## src/rtl/ripple_cla8_block.sv

```systemverilog
`default_nettype none
// ============================================================================
// Module   : cla4 / ripple_cla8_block
// Purpose  : 8-bit sequential adder, {c_out, Output} = A + B + c_in.
//            Two 4-bit carry-lookahead slices. The carry out of the low
//            slice is registered and fed to the high slice one clock
//            later, so a result takes three edges from the first sampled
//            enable. A single enable level starts an operation, and
//            `ready` reports completion.
// Ports    : clk    - system clock, rising edge
//            rst    - synchronous, active-high reset
//            en     - operation enable (level)
//            A, B   - 8-bit operands
//            c_in   - carry into bit 0
//            Output - registered sum [7:0]
//            c_out  - registered carry out of bit 7
//            ready  - registered, high while Output/c_out hold the result
//                     of the current operation
// Revision : 1.0 - initial release
// ============================================================================

// ----------------------------------------------------------------------------
// cla4: purely combinational 4-bit carry-lookahead slice.
// Every carry is a flat sum-of-products of g, p and c_i. No carry is
// derived from a lower carry inside the slice.
// ----------------------------------------------------------------------------
module cla4 (
   input  logic [3:0] a_i,
   input  logic [3:0] b_i,
   input  logic       c_i,
   output logic [3:0] s_o,
   output logic       c4_o,
   output logic       g_grp_o,
   output logic       p_grp_o
);

   logic [3:0] g;
   logic [3:0] p;
   logic [3:0] c;

   assign g = a_i & b_i;
   assign p = a_i ^ b_i;

   assign c[0] = c_i;
   assign c[1] = g[0] | (p[0] & c_i);
   assign c[2] = g[1] | (p[1] & g[0]) | (p[1] & p[0] & c_i);
   assign c[3] = g[2] | (p[2] & g[1]) | (p[2] & p[1] & g[0])
               | (p[2] & p[1] & p[0] & c_i);
   assign c4_o = g[3] | (p[3] & g[2]) | (p[3] & p[2] & g[1])
               | (p[3] & p[2] & p[1] & g[0])
               | (p[3] & p[2] & p[1] & p[0] & c_i);

   assign g_grp_o = g[3] | (p[3] & g[2]) | (p[3] & p[2] & g[1])
                  | (p[3] & p[2] & p[1] & g[0]);
   assign p_grp_o = &p;

   assign s_o = p ^ c;

endmodule

// ----------------------------------------------------------------------------
// ripple_cla8_block: sequencer-controlled top level.
// ----------------------------------------------------------------------------
module ripple_cla8_block (
   input  logic       clk,
   input  logic       rst,
   input  logic       en,
   input  logic [7:0] A,
   input  logic [7:0] B,
   input  logic       c_in,
   output logic [7:0] Output,
   output logic       c_out,
   output logic       ready
);

   typedef enum logic [1:0] {
      ST_IDLE = 2'd0,
      ST_LOW  = 2'd1,
      ST_HIGH = 2'd2,
      ST_DONE = 2'd3
   } state_t;

   state_t     state_q;
   logic [7:0] a_q;
   logic [7:0] b_q;
   logic       cin_q;
   logic [3:0] lo_sum_q;   // low-nibble staging, never visible on Output
   logic       carry_q;    // c4 carried from the low slice to the high slice
   logic [7:0] sum_q;
   logic       cout_q;
   logic       ready_q;

   logic [3:0] lo_s;
   logic       lo_c4;
   logic       lo_gg;
   logic       lo_gp;
   logic [3:0] hi_s;
   logic       hi_c4;
   logic       hi_gg;
   logic       hi_gp;

   cla4 u_cla_lo (
      .a_i     (a_q[3:0]),
      .b_i     (b_q[3:0]),
      .c_i     (cin_q),
      .s_o     (lo_s),
      .c4_o    (lo_c4),
      .g_grp_o (lo_gg),
      .p_grp_o (lo_gp)
   );

   cla4 u_cla_hi (
      .a_i     (a_q[7:4]),
      .b_i     (b_q[7:4]),
      .c_i     (carry_q),
      .s_o     (hi_s),
      .c4_o    (hi_c4),
      .g_grp_o (hi_gg),
      .p_grp_o (hi_gp)
   );

   // The slices also produce group generate/propagate for use in a wider
   // lookahead tree. The carry between the two slices is registered, so
   // this adder does not consume those signals.
   logic grp_unused;
   assign grp_unused = lo_gg ^ lo_gp ^ hi_gg ^ hi_gp;

   always_ff @(posedge clk) begin
      if (rst) begin
         state_q  <= ST_IDLE;
         a_q      <= 8'h00;
         b_q      <= 8'h00;
         cin_q    <= 1'b0;
         lo_sum_q <= 4'h0;
         carry_q  <= 1'b0;
         sum_q    <= 8'h00;
         cout_q   <= 1'b0;
         ready_q  <= 1'b0;
      end else begin
         case (state_q)
            ST_IDLE: begin
               if (en) begin
                  a_q     <= A;
                  b_q     <= B;
                  cin_q   <= c_in;
                  state_q <= ST_LOW;
               end
            end
            ST_LOW: begin
               // Dropping en aborts the operation. The committed result
               // is left untouched.
               if (!en) begin
                  state_q <= ST_IDLE;
               end else begin
                  lo_sum_q <= lo_s;
                  carry_q  <= lo_c4;
                  state_q  <= ST_HIGH;
               end
            end
            ST_HIGH: begin
               if (!en) begin
                  state_q <= ST_IDLE;
               end else begin
                  sum_q   <= {hi_s, lo_sum_q};
                  cout_q  <= hi_c4;
                  ready_q <= 1'b1;
                  state_q <= ST_DONE;
               end
            end
            ST_DONE: begin
               // Hold the result until en drops. This forces one low
               // edge before the next operation can start.
               if (!en) begin
                  ready_q <= 1'b0;
                  state_q <= ST_IDLE;
               end
            end
            default: begin
               state_q <= ST_IDLE;
            end
         endcase
      end
   end

   assign Output = sum_q;
   assign c_out  = cout_q;
   assign ready  = ready_q;

endmodule
`default_nettype wire

```

## config.mk

```make
export PLATFORM = ihp-sg13g2
export DESIGN_NAME = ripple_cla8_block
export DESIGN_NICKNAME = d
export VERILOG_FILES = /design/src/rtl/ripple_cla8_block.sv
export SDC_FILE = /design/constraint.sdc
export NUM_CORES = 1
export LEC_CHECK = 0
export ABC_CLOCK_PERIOD_IN_PS = 2600
export BUFFER_PORTS_ARGS = -buffer_cell sg13g2_buf_4
export CELL_PAD_IN_SITES_DETAIL_PLACEMENT = 0
export CELL_PAD_IN_SITES_GLOBAL_PLACEMENT = 1
export CORE_MARGIN = 22
export CORE_UTILIZATION = 48
export CTS_CLUSTER_SIZE = 8
export DETAILED_ROUTE_END_ITERATION = 6
export GPL_TIMING_DRIVEN = 0
export PLACE_DENSITY_LB_ADDON = 0.15
export SLEW_MARGIN = 20
export SYNTH_ARGS = -nofsm -noshare
export SYNTH_HDL_FRONTEND = slang
export SYNTH_SLANG_ARGS = --single-unit
```

## constraint.sdc

```tcl
create_clock -name clk -period 2.6 [get_ports clk]
set_input_delay 0.65 -clock clk [delete_from_list [all_inputs] [get_ports clk]]
set_output_delay 0.65 -clock clk [all_outputs]
set_load 0.01 [all_outputs]
```

## ihp-sg13g2_excerpts/config.mk

```make
# From ihp-sg13g2/config.mk (excerpt)
# The design's config.mk overrides what is set with ?=.
export DONT_USE_CELLS += \
sg13g2_lgcp_1 \
sg13g2_sighold \
sg13g2_slgcp_1 \
sg13g2_dfrbp_2
export MIN_ROUTING_LAYER    ?= Metal2
export MAX_ROUTING_LAYER    ?= Metal5
```

## ihp-sg13g2_excerpts/tech.lef

```lef
# From ihp-sg13g2/lef/sg13g2_tech.lef (excerpt)
LAYER Metal1
  TYPE ROUTING ;
  DIRECTION HORIZONTAL ;
  PITCH 0.42 ;
  WIDTH 0.16 ;
END Metal1
LAYER Metal2
  TYPE ROUTING ;
  DIRECTION VERTICAL ;
  PITCH 0.48 ;
  WIDTH 0.20 ;
END Metal2
LAYER Metal3
  TYPE ROUTING ;
  DIRECTION HORIZONTAL ;
  PITCH 0.42 ;
  WIDTH 0.20 ;
END Metal3
LAYER Metal4
  TYPE ROUTING ;
  DIRECTION VERTICAL ;
  PITCH 0.48 ;
  WIDTH 0.20 ;
END Metal4
LAYER Metal5
  TYPE ROUTING ;
  DIRECTION HORIZONTAL ;
  PITCH 0.42 ;
  WIDTH 0.20 ;
END Metal5
# From ihp-sg13g2/lef/sg13g2_stdcell.lef (excerpt)
SITE CoreSite
  CLASS CORE ;
  SIZE 0.48 BY 3.78 ;
END CoreSite
```

## ihp-sg13g2_excerpts/setRC.tcl

```tcl
# From ihp-sg13g2/setRC.tcl (excerpt)
# kohm/um and pF/um, for estimates until the routed wires are extracted.
set_layer_rc -layer Metal2 -resistance 2.53519E-03 -capacitance 1.69121E-04
set_layer_rc -layer Metal3 -resistance 1.54329E-03 -capacitance 1.82832E-04
set_layer_rc -layer Metal4 -resistance 6.31424E-04 -capacitance 1.66454E-04
set_layer_rc -layer Metal5 -resistance 6.84051E-04 -capacitance 8.57431E-05
set_wire_rc -signal -resistance 2.07259E-03 -capacitance 1.73072E-04
set_wire_rc -clock -resistance 2.48603E-03 -capacitance 1.44812E-04
```

## ihp-sg13g2_excerpts/cells.lib

```liberty
/* Excerpt of the cell library that the flow read, with its values unchanged. It holds, for a
   selection of cell families, the type with the most total area after synthesis of the first run.
   It also covers part of the worst setup path after synthesis of the first run. Delay tables are
   given for some arcs of that path, cut to the rows and columns near its slews and loads. Where
   several tables fit an arc's edges, the slowest sets its delay; tables that set no delay on this
   path are left out. Everything else is left out. */
/* ihp-sg13g2/lib/sg13g2_stdcell_typ_1p20V_25C.lib */
library (sg13g2_stdcell_typ_1p20V_25C) {
  delay_model : table_lookup;
  capacitive_load_unit (1,pf);
  leakage_power_unit : "1pW";
  time_unit : "1ns";
  voltage_unit : "1V";
  nom_temperature : 25;
  nom_voltage : 1.2;
  operating_conditions (sg13g2_stdcell_typ_1p20V_25C) {
    process : 1;
    temperature : 25;
    voltage : 1.2;
  }
  lu_table_template (TIMING_DELAY_7x7ds1) {
    variable_1 : input_net_transition;
    variable_2 : total_output_net_capacitance;
  }
  cell (sg13g2_a21oi_1) {
    area : 9.072;
    cell_leakage_power : 114.477;
    pin (Y) {
      direction : "output";
      function : "!((A1*A2)+B1)";
    }
    pin (A1) {
      direction : "input";
      capacitance : 0.00301392;
    }
    pin (A2) {
      direction : "input";
      capacitance : 0.00304949;
    }
    pin (B1) {
      direction : "input";
      capacitance : 0.00287829;
    }
  }
  cell (sg13g2_and2_1) {
    area : 9.072;
    pin (X) {
      direction : "output";
      function : "(A*B)";
      timing () {
        related_pin : "B";
        timing_sense : positive_unate;
        timing_type : combinational;
        cell_rise (TIMING_DELAY_7x7ds1) {
          index_1 ("0.0186, 0.0966");
          index_2 ("0.001, 0.0234, 0.039");
          values ( \
            "0.0708644, 0.139707, 0.183297", \
            "0.101782, 0.171414, 0.21506" \
          );
        }
      }
    }
    pin (A) {
      direction : "input";
      capacitance : 0.00254256;
    }
    pin (B) {
      direction : "input";
      capacitance : 0.00253612;
    }
  }
  cell (sg13g2_buf_4) {
    area : 14.5152;
    pin (X) {
      direction : "output";
      function : "A";
      timing () {
        related_pin : "A";
        timing_sense : positive_unate;
        timing_type : combinational;
        cell_rise (TIMING_DELAY_7x7ds1) {
          index_1 ("0.0186, 0.0966");
          index_2 ("0.001, 0.0936");
          values ( \
            "0.0708627, 0.146472", \
            "0.112562, 0.189354" \
          );
        }
      }
    }
    pin (A) {
      direction : "input";
      capacitance : 0.00370215;
    }
  }
  cell (sg13g2_dfrbpq_1) {
    area : 48.9888;
    cell_leakage_power : 510.516;
    pin (Q) {
      direction : "output";
      function : "IQ";
    }
    pin (CLK) {
      direction : "input";
      capacitance : 0.00276968;
    }
    pin (D) {
      direction : "input";
      capacitance : 0.00141962;
    }
    pin (RESET_B) {
      direction : "input";
      capacitance : 0.00508666;
    }
    ff (IQ,IQN) {
      clear : "RESET_B'";
      clocked_on : "CLK";
      next_state : "D";
    }
  }
  cell (sg13g2_mux2_1) {
    area : 18.144;
    pin (X) {
      direction : "output";
      function : "(!S*A0)+(S*A1)";
      timing () {
        related_pin : "A1";
        timing_sense : positive_unate;
        timing_type : combinational;
        cell_fall (TIMING_DELAY_7x7ds1) {
          index_1 ("0.0186, 0.0966");
          index_2 ("0.001, 0.0234, 0.039");
          values ( \
            "0.0969935, 0.171768, 0.209285", \
            "0.128675, 0.204437, 0.242149" \
          );
        }
      }
    }
    pin (A0) {
      direction : "input";
      capacitance : 0.00278055;
    }
    pin (A1) {
      direction : "input";
      capacitance : 0.00288461;
    }
    pin (S) {
      direction : "input";
      capacitance : 0.00505031;
    }
  }
  cell (sg13g2_nand2_1) {
    area : 7.2576;
    cell_leakage_power : 81.2456;
    pin (Y) {
      direction : "output";
      function : "!(A*B)";
    }
    pin (A) {
      direction : "input";
      capacitance : 0.00288593;
    }
    pin (B) {
      direction : "input";
      capacitance : 0.00297812;
    }
  }
  cell (sg13g2_nand3b_1) {
    area : 12.7008;
    pin (Y) {
      direction : "output";
      function : "!(!A_N*B*C)";
      timing () {
        related_pin : "B";
        timing_sense : negative_unate;
        timing_type : combinational;
        cell_fall (TIMING_DELAY_7x7ds1) {
          index_1 ("0.0186, 0.0966");
          index_2 ("0.001, 0.0234");
          values ( \
            "0.0562315, 0.19242", \
            "0.0810279, 0.225939" \
          );
        }
      }
    }
    pin (A_N) {
      direction : "input";
      capacitance : 0.00222256;
    }
    pin (B) {
      direction : "input";
      capacitance : 0.00297309;
    }
    pin (C) {
      direction : "input";
      capacitance : 0.00298984;
    }
  }
  cell (sg13g2_nor2b_2) {
    area : 12.7008;
    pin (Y) {
      direction : "output";
      function : "!(A+!B_N)";
      timing () {
        related_pin : "B_N";
        timing_sense : positive_unate;
        timing_type : combinational;
        cell_rise (TIMING_DELAY_7x7ds1) {
          index_1 ("0.0186, 0.0966");
          index_2 ("0.001, 0.0468, 0.078");
          values ( \
            "0.0785573, 0.213982, 0.30378", \
            "0.116584, 0.252127, 0.34221" \
          );
        }
      }
    }
    pin (A) {
      direction : "input";
      capacitance : 0.00567165;
    }
    pin (B_N) {
      direction : "input";
      capacitance : 0.00268047;
    }
  }
  cell (sg13g2_o21ai_1) {
    area : 9.072;
    pin (Y) {
      direction : "output";
      function : "!((A1+A2)*B1)";
      timing () {
        related_pin : "B1";
        timing_sense : negative_unate;
        timing_type : combinational;
        when : "(!A1 * A2)";
        cell_rise (TIMING_DELAY_7x7ds1) {
          index_1 ("0.0186, 0.0966");
          index_2 ("0.001, 0.0234");
          values ( \
            "0.0262113, 0.103863", \
            "0.049992, 0.147256" \
          );
        }
      }
    }
    pin (A1) {
      direction : "input";
      capacitance : 0.00337155;
    }
    pin (A2) {
      direction : "input";
      capacitance : 0.0033406;
    }
    pin (B1) {
      direction : "input";
      capacitance : 0.00320963;
    }
  }
}
```

=== Use of the excerpt's cells after synthesis of the first run ===
{| class="wikitable"
|+ Instances and area
! library cell !! number !! area (um2)
|-
| dfrbpq_1 || 34 || 1665.6
|-
| nand2_1 || 55 || 399.2
|-
| a21oi_1 || 35 || 317.5
|-
| o21ai_1 || 6 || 54.4
|-
| and2_1 || 3 || 27.2
|-
| nand3b_1 || 2 || 25.4
|-
| mux2_1 || 1 || 18.1
|-
| buf_4 || 1 || 14.5
|-
| nor2b_2 || 1 || 12.7
|-
| other types (22) || 60 || 651.3
|-
| all cells || 198 || 3186.0
|}

=== Cell delays on the worst setup path before layout of the first run ===
OpenSTA, ideal clock, no wires.

* Path kind: input port to flip-flop
* Input arrival: 0.6500 ns

{| class="wikitable"
|+ Arcs
! library cell !! arc !! edge in and out !! input transition (ns) !! output load (pF) !! cell delay (ns)
|-
| nor2b_2 || B_N to Y || rise to rise || 0.0000 || 0.0171 || 0.1170
|-
| and2_1 || B to X || rise to rise || 0.0915 || 0.0039 || 0.1086
|-
| buf_4 || A to X || rise to rise || 0.0316 || 0.0277 || 0.0997
|-
| nand3b_1 || B to Y || rise to fall || 0.0449 || 0.0028 || 0.0760
|-
| mux2_1 || A1 to X || fall to fall || 0.0553 || 0.0031 || 0.1190
|-
| o21ai_1 || B1 to Y || fall to rise || 0.0364 || 0.0014 || 0.0331
|}

* Arrival time: 1.2036 ns
* Required time: 2.4732 ns
* Path slack: 1.2696 ns

==> impl_metrics.tcl, run 1 <==
set metrics [dict create \
    hpwlAfterDp_mm 4.27 \
    synth_seq_area_share_pct 52.3 \
    gp_congestion 0.515 \
    syn_inst 198 \
    dr.max_layer_used "Metal4" \
    drv_fanout 0 \
    die_h_um 125 \
    diodes 0 \
    max_slew.worst_pin.slew_ns 0.198 \
    timing.final.crit_share_pct 55.6 \
    grt_antenna_before_repair 0 \
    dr.pass1.iters 4 \
    p_comb_share_pct 8.1 \
    htreeDepth 3 \
    start_kind "input port" \
    wl_metal2_mm 2.74 \
    finClkSkew_ns 0.00400 \
    hold_viol 0 \
    postCtsSetupBuffers 0 \
    numClockSinks 34 \
    slowest_stage "buf_1" \
    clock_latency_ns 0.22 \
    synth_area_um2 3190 \
    drc 0 \
    grt_max_degree 9 \
    initial_utilization_pct 49.5 \
    fin_area_um2 4050 \
    grt_pass1_vias 1556 \
    critPathMaxStageDelay_ns 0.15 \
    port_buffers 28 \
    powerDensity_nw_per_um2 271 \
    path_buf_inv 4 \
    io-pin-count 30 \
    well_tap_count 0 \
    nets 297 \
    slew_viol_final 0 \
    grt_pass1_wl_mm 9.12 \
    cpLargestDelayFamily "buffers and inverters" \
    leakage_nw 169 \
    clockPowerShare_pct 23.7 \
    critPathArrivalTime_ns 1.54 \
    setup_viol 0 \
    ant_nets 0 \
    max_freq_ghz 0.692 \
    outcome "completed" \
    rows 21 \
    swShare_pct 16.8 \
    drive_gt1_share_pct 17.1 \
    avgRoutedWirePerCell_um 18.7 \
    mostFrequentLayoutCells "nand2_1 (55), buf_4 (38), a21oi_1 (35), dfrbpq_1 (34), tiehi (34)" \
    seqPwrFrac_pct 68.2 \
    relSlewSlack_pct 92.1 \
    irDropWorstVdd_uv 1980 \
    ys_seq_elements 34 \
    synth.avg_cell_area_um2 16.1 \
    route.metal4.wl_um 34 \
    yosysWarnings 1 \
    path_clk_slew_ns 0.04 \
    cts-root-buf "buf_4" \
    syn2layout_area_growth_pct 27.0 \
    post_cts_resized 0 \
    pre_cts_ws_ns 0.899 \
    critical_path_class "input port to register" \
    final_common_cell "nand2_1" \
    p_int_mw 0.910 \
    switchingPower_mw 0.184 \
    hold_path.class "register to register" \
    nFillCells 353 \
    overflow 0 \
    rsz0062_at_grt "no" \
    critPathCaptureType "register" \
    whs_ns 0.295 \
    first_iter_violations 39 \
    rrSetupSlack_ns 1.51 \
    path_cells "buf_4, nor2b_2, and2_1, buf_2, buf_8, buf_1, nand2_1, a21oi_1" \
    crit_fanout 8 \
    viasPerCell 5.17 \
    wl_metal3_mm 2.48 \
    grt_usage_pct 5.20 \
    maxCapViolCount 0 \
    fin_tns_setup_ns 0 \
    fin_ws_ns 1.15 \
    period_needed_ns 1.45 \
    ctsHoldBuffers 0 \
    clockBufferDepth 2 \
    drt_wl_total_mm 5.25 \
    dieWidth_um 125 \
    dieArea_um2 15700 \
    synth_cell_types 31 \
    cts_tree "built" \
    core_um2 6440 \
    via_count 1452 \
    cp.required_ns 2.69 \
    cts_buffers 9 \
    placedInstanceArea_um2 3880 \
]
## worst register-to-register path, delay by kind of cell, from the launching register on
kind,cells,stage delay [ns]
buf+inv,4,0.49
simple gates,2,0.19
flops,1,0.21
compound gates,1,0.07
## state kept, by name, summed over array words and instances, names as in the netlist
| register | flops |
|---|---|
| cin_q | 1 |
| b_q | 8 |
| carry_q | 1 |
| ready | 1 |
| state_q | 2 |
| a_q | 8 |
| Output | 8 |
| lo_sum_q | 4 |
| c_out | 1 |
## worst paths after layout
check                                 from   endpoint  cells past startpoint
worst min-delay path             Output[5]  Output[5]                      2
worst max register to register  state_q[1]     a_q[6]                      7
worst max-delay path                    en     a_q[6]                      8
worst min register to register   Output[5]  Output[5]                      2
## area by class of cell
type | instances | area [um2] | share of cell area, %
Sequential cell | 34 | 1670 | 41.2
Multi-Input combinational cell | 150 | 1400 | 34.6
Timing Repair Buffer | 35 | 457 | 11.3
Tie cell | 34 | 247 | 6.10
Clock buffer | 9 | 131 | 3.23
Buffer | 8 | 85.3 | 2.11
Clock inverter | 6 | 32.7 | 0.807
Inverter | 5 | 27.2 | 0.673
## power by group through the flow
stage / logic, mW / clock network, mW / registers [mW]
2_1_floorplan: 0.0567 / 0 / 0.753
3_3_place_gp: 0.0860 / 0 / 0.755
3_5_place_dp: 0.0893 / 0 / 0.756
4_1_cts: 0.0896 / 0.267 / 0.747
5_1_grt: 0.101 / 0.290 / 0.749
6_report: 0.0887 / 0.259 / 0.747
## synthesized netlist by cell type (all sizes together)
library cell	instances	area share [%]
xnor2	12	5.5
and2	3	0.85
mux2	1	0.57
a22oi	2	0.68
or3	3	1.3
nand2b	2	0.57
or2	3	0.85
inv	5	0.85
buf	8	2.7
tiehi	1	0.23
nand2	57	13
o21ai	6	1.7
nor2	8	1.9
nor4	1	0.34
nand3	3	0.85
a21oi	37	11
a21o	3	1.2
xor2	1	0.46
a221oi	2	0.91
dfrbpq	34	52
and4	1	0.46
nand3b	2	0.80
nor2b	3	0.97
## metrics by stage
stage / power (mW) / utilization, % / cells
2_1_floorplan: 0.809 / - / 231
4_1_cts: 1.10 / 62.8 / 281
3_5_place_dp: 0.845 / 60.3 / 266
6_report: 1.10 / 62.8 / 281
5_1_grt: 1.14 / 62.8 / 281
3_3_place_gp: 0.841 / 59.5 / 259
## per-layer routing
metal / global-route usage, % / vias to the layer above
Metal4: 0 / 0
Metal3: 8.52 / 6
Metal2: 12.8 / 630
Metal5: 0 / -
Metal1: - / 816
## kinds of logic (layout without fill, tap and decap cells)
kind of cell	count (synthesis)	after routing	share of synthesized area [%]
AOI/OAI and AO/OA	50	50	15.4
xor gates and xnor gates	13	13	5.92
buffers and inverters	13	63	3.53
DFF	34	34	52.3
muxes	1	1	0.569
other	1	34	0.228
and+or+nand+nor	86	86	22.1
Note: power is estimated with default switching activity, not from simulation.
==> inputs of run 2 (changes only) <==
Settings changed: ABC_CLOCK_PERIOD_IN_PS 2600 to 1340, CORE_UTILIZATION 48 to 44.
Clock period 2.6 ns to 1.34 ns, I/O delays scaled along.
==> run 2 against run 1 <==
  * Non-clock buffer count is the same
  * Register-to-register slack lost 1.3 ns
  * Combinational power grew 95%
  * Global-route usage shrank 0.21 points
  * Power grew 94%
  * Routed wire length grew 2.8%
  * Largest cell class unchanged
  * Die area grew 5.9%
  * Cell count is the same
  * Highest routed layer unchanged
==> impl_metrics.tcl, run 2 (synthesis results as in run 1) <==
set metrics [dict create \
    critPathCaptureType "register" \
    mostFrequentLayoutCells "nand2_1 (55), buf_4 (38), a21oi_1 (35), dfrbpq_1 (34), tiehi (34)" \
    grt_antenna_before_repair 0 \
    core_um2 7070 \
    ctsHoldBuffers 0 \
    rsz0062_at_grt "no" \
    io-pin-count 30 \
    final_common_cell "nand2_1" \
    path_clk_slew_ns 0.04 \
    postCtsSetupBuffers 0 \
    swShare_pct 17.0 \
    fin_tns_setup_ns 0 \
    hold_path.class "input port to register" \
    maxCapViolCount 0 \
    drv_fanout 0 \
    rrSetupSlack_ns 0.22 \
    drc 0 \
    hpwlAfterDp_mm 4.27 \
    switchingPower_mw 0.362 \
    grt_pass1_vias 1543 \
    dieWidth_um 129 \
    crit_fanout 8 \
    setup_viol 0 \
    initial_utilization_pct 45.1 \
    fin_util_pct 57.3 \
    fin_area_um2 4050 \
    gp_congestion 0.485 \
    first_iter_violations 53 \
    cts-root-buf "buf_4" \
    critPathArrivalTime_ns 1.23 \
    drive_gt1_share_pct 17.1 \
    avgRoutedWirePerCell_um 19.2 \
    p_comb_share_pct 8.1 \
    slew_viol_final 0 \
    cts_tree "built" \
    outcome "completed" \
    via_count 1418 \
    grt_max_degree 9 \
    cts_buffers 9 \
    finClkSkew_ns 0.00373 \
    max_slew.worst_pin.slew_ns 0.214 \
    relSlewSlack_pct 91.5 \
    numClockSinks 34 \
    max_freq_ghz 0.880 \
    cp.required_ns 1.43 \
    placedInstanceArea_um2 3880 \
    htreeDepth 3 \
    port_buffers 28 \
    post_cts_resized 0 \
    syn2layout_area_growth_pct 27.0 \
    leakage_nw 196 \
    nets 297 \
    irDropWorstVdd_uv 6010 \
    ant_nets 0 \
    well_tap_count 0 \
    grt_usage_pct 4.99 \
    clock_latency_ns 0.22 \
    start_kind "input port" \
    timing.final.crit_share_pct 84.8 \
    critical_path_class "input port to register" \
    clockBufferDepth 2 \
    drt_wl_total_mm 5.39 \
    clockPowerShare_pct 23.8 \
    period_needed_ns 1.14 \
    rows 22 \
    viasPerCell 5.05 \
    powerDensity_nw_per_um2 526 \
    dieArea_um2 16700 \
    seqPwrFrac_pct 68.1 \
    overflow 0 \
    diodes 0 \
    nFillCells 448 \
    dr.pass1.iters 4 \
    hold_viol 0 \
    p_int_mw 1.77 \
    die_h_um 129 \
    grt_pass1_wl_mm 8.82 \
]
==> run 2: cell counts in the layout (fill, tap and decap cells not counted) <==
No cell type changed its count.
==> run 2: final cells by class <==
class	instances	area, um2	area share [%]
clock inverter	6	32.7	0.807
clock buffer	9	131	3.23
sequential	34	1670	41.2
timing repair buffer	35	457	11.3
tie	34	247	6.10
inverter	5	27.2	0.673
multi-input combinational	150	1400	34.6
buffer	8	85.3	2.11
==> run 2: final timing paths <==
path	from	to	depth (start not counted)
hold / removal	B[2]	b_q[2]	3
hold reg to reg	Output[5]	Output[5]	2
setup reg to reg	state_q[1]	a_q[2]	7
setup / recovery	en	a_q[2]	8
==> run 2: power groups by stage <==
stage                     combinational (mW)  sequential [mW]  clock, mW
after floorplan                        0.110             1.46          0
after global placement                 0.168             1.46          0
after detailed placement               0.173             1.47          0
after CTS                              0.174             1.45      0.526
after global routing                   0.195             1.45      0.574
final                                  0.173             1.45      0.506
==> run 2: per-layer routing <==
| metal | up-vias | global-route usage [%] | wire length [um] | part of all wire [%] |
|---|---|---|---|---|
| Metal1 | 818 | - | - | - |
| Metal2 | 588 | 12.3 | 2760 | 51 |
| Metal3 | 12 | 8.19 | 2500 | 46 |
| Metal4 | 0 | 0 | 130 | 2.4 |
| Metal5 | - | 0 | 0 | 0 |
==> run 2: worst max-delay path, cell delays in order <==
cell and delay (ns):
buf_4 0.08, nor2b_2 0.15, and2_1 0.11, buf_2 0.14, buf_8 0.10, buf_1 0.15, nand2_1 0.09, a21oi_1 0.07
==> run 2: stage by stage <==
| step | total power [mW] | hold slack (ns) | std cells | setup WS [ns] |
|---|---|---|---|---|
| after CTS | 2.15 | 0.268 | 281 | 0.196 |
| after floorplan | 1.57 | 0.273 | 231 | 0.325 |
| final | 2.13 | 0.282 | 281 | 0.203 |
| after global placement | 1.63 | 0.285 | 259 | 0.145 |
| after global routing | 2.22 | 0.261 | 281 | 0.0676 |
| after detailed placement | 1.64 | 0.286 | 266 | -0.0345 |
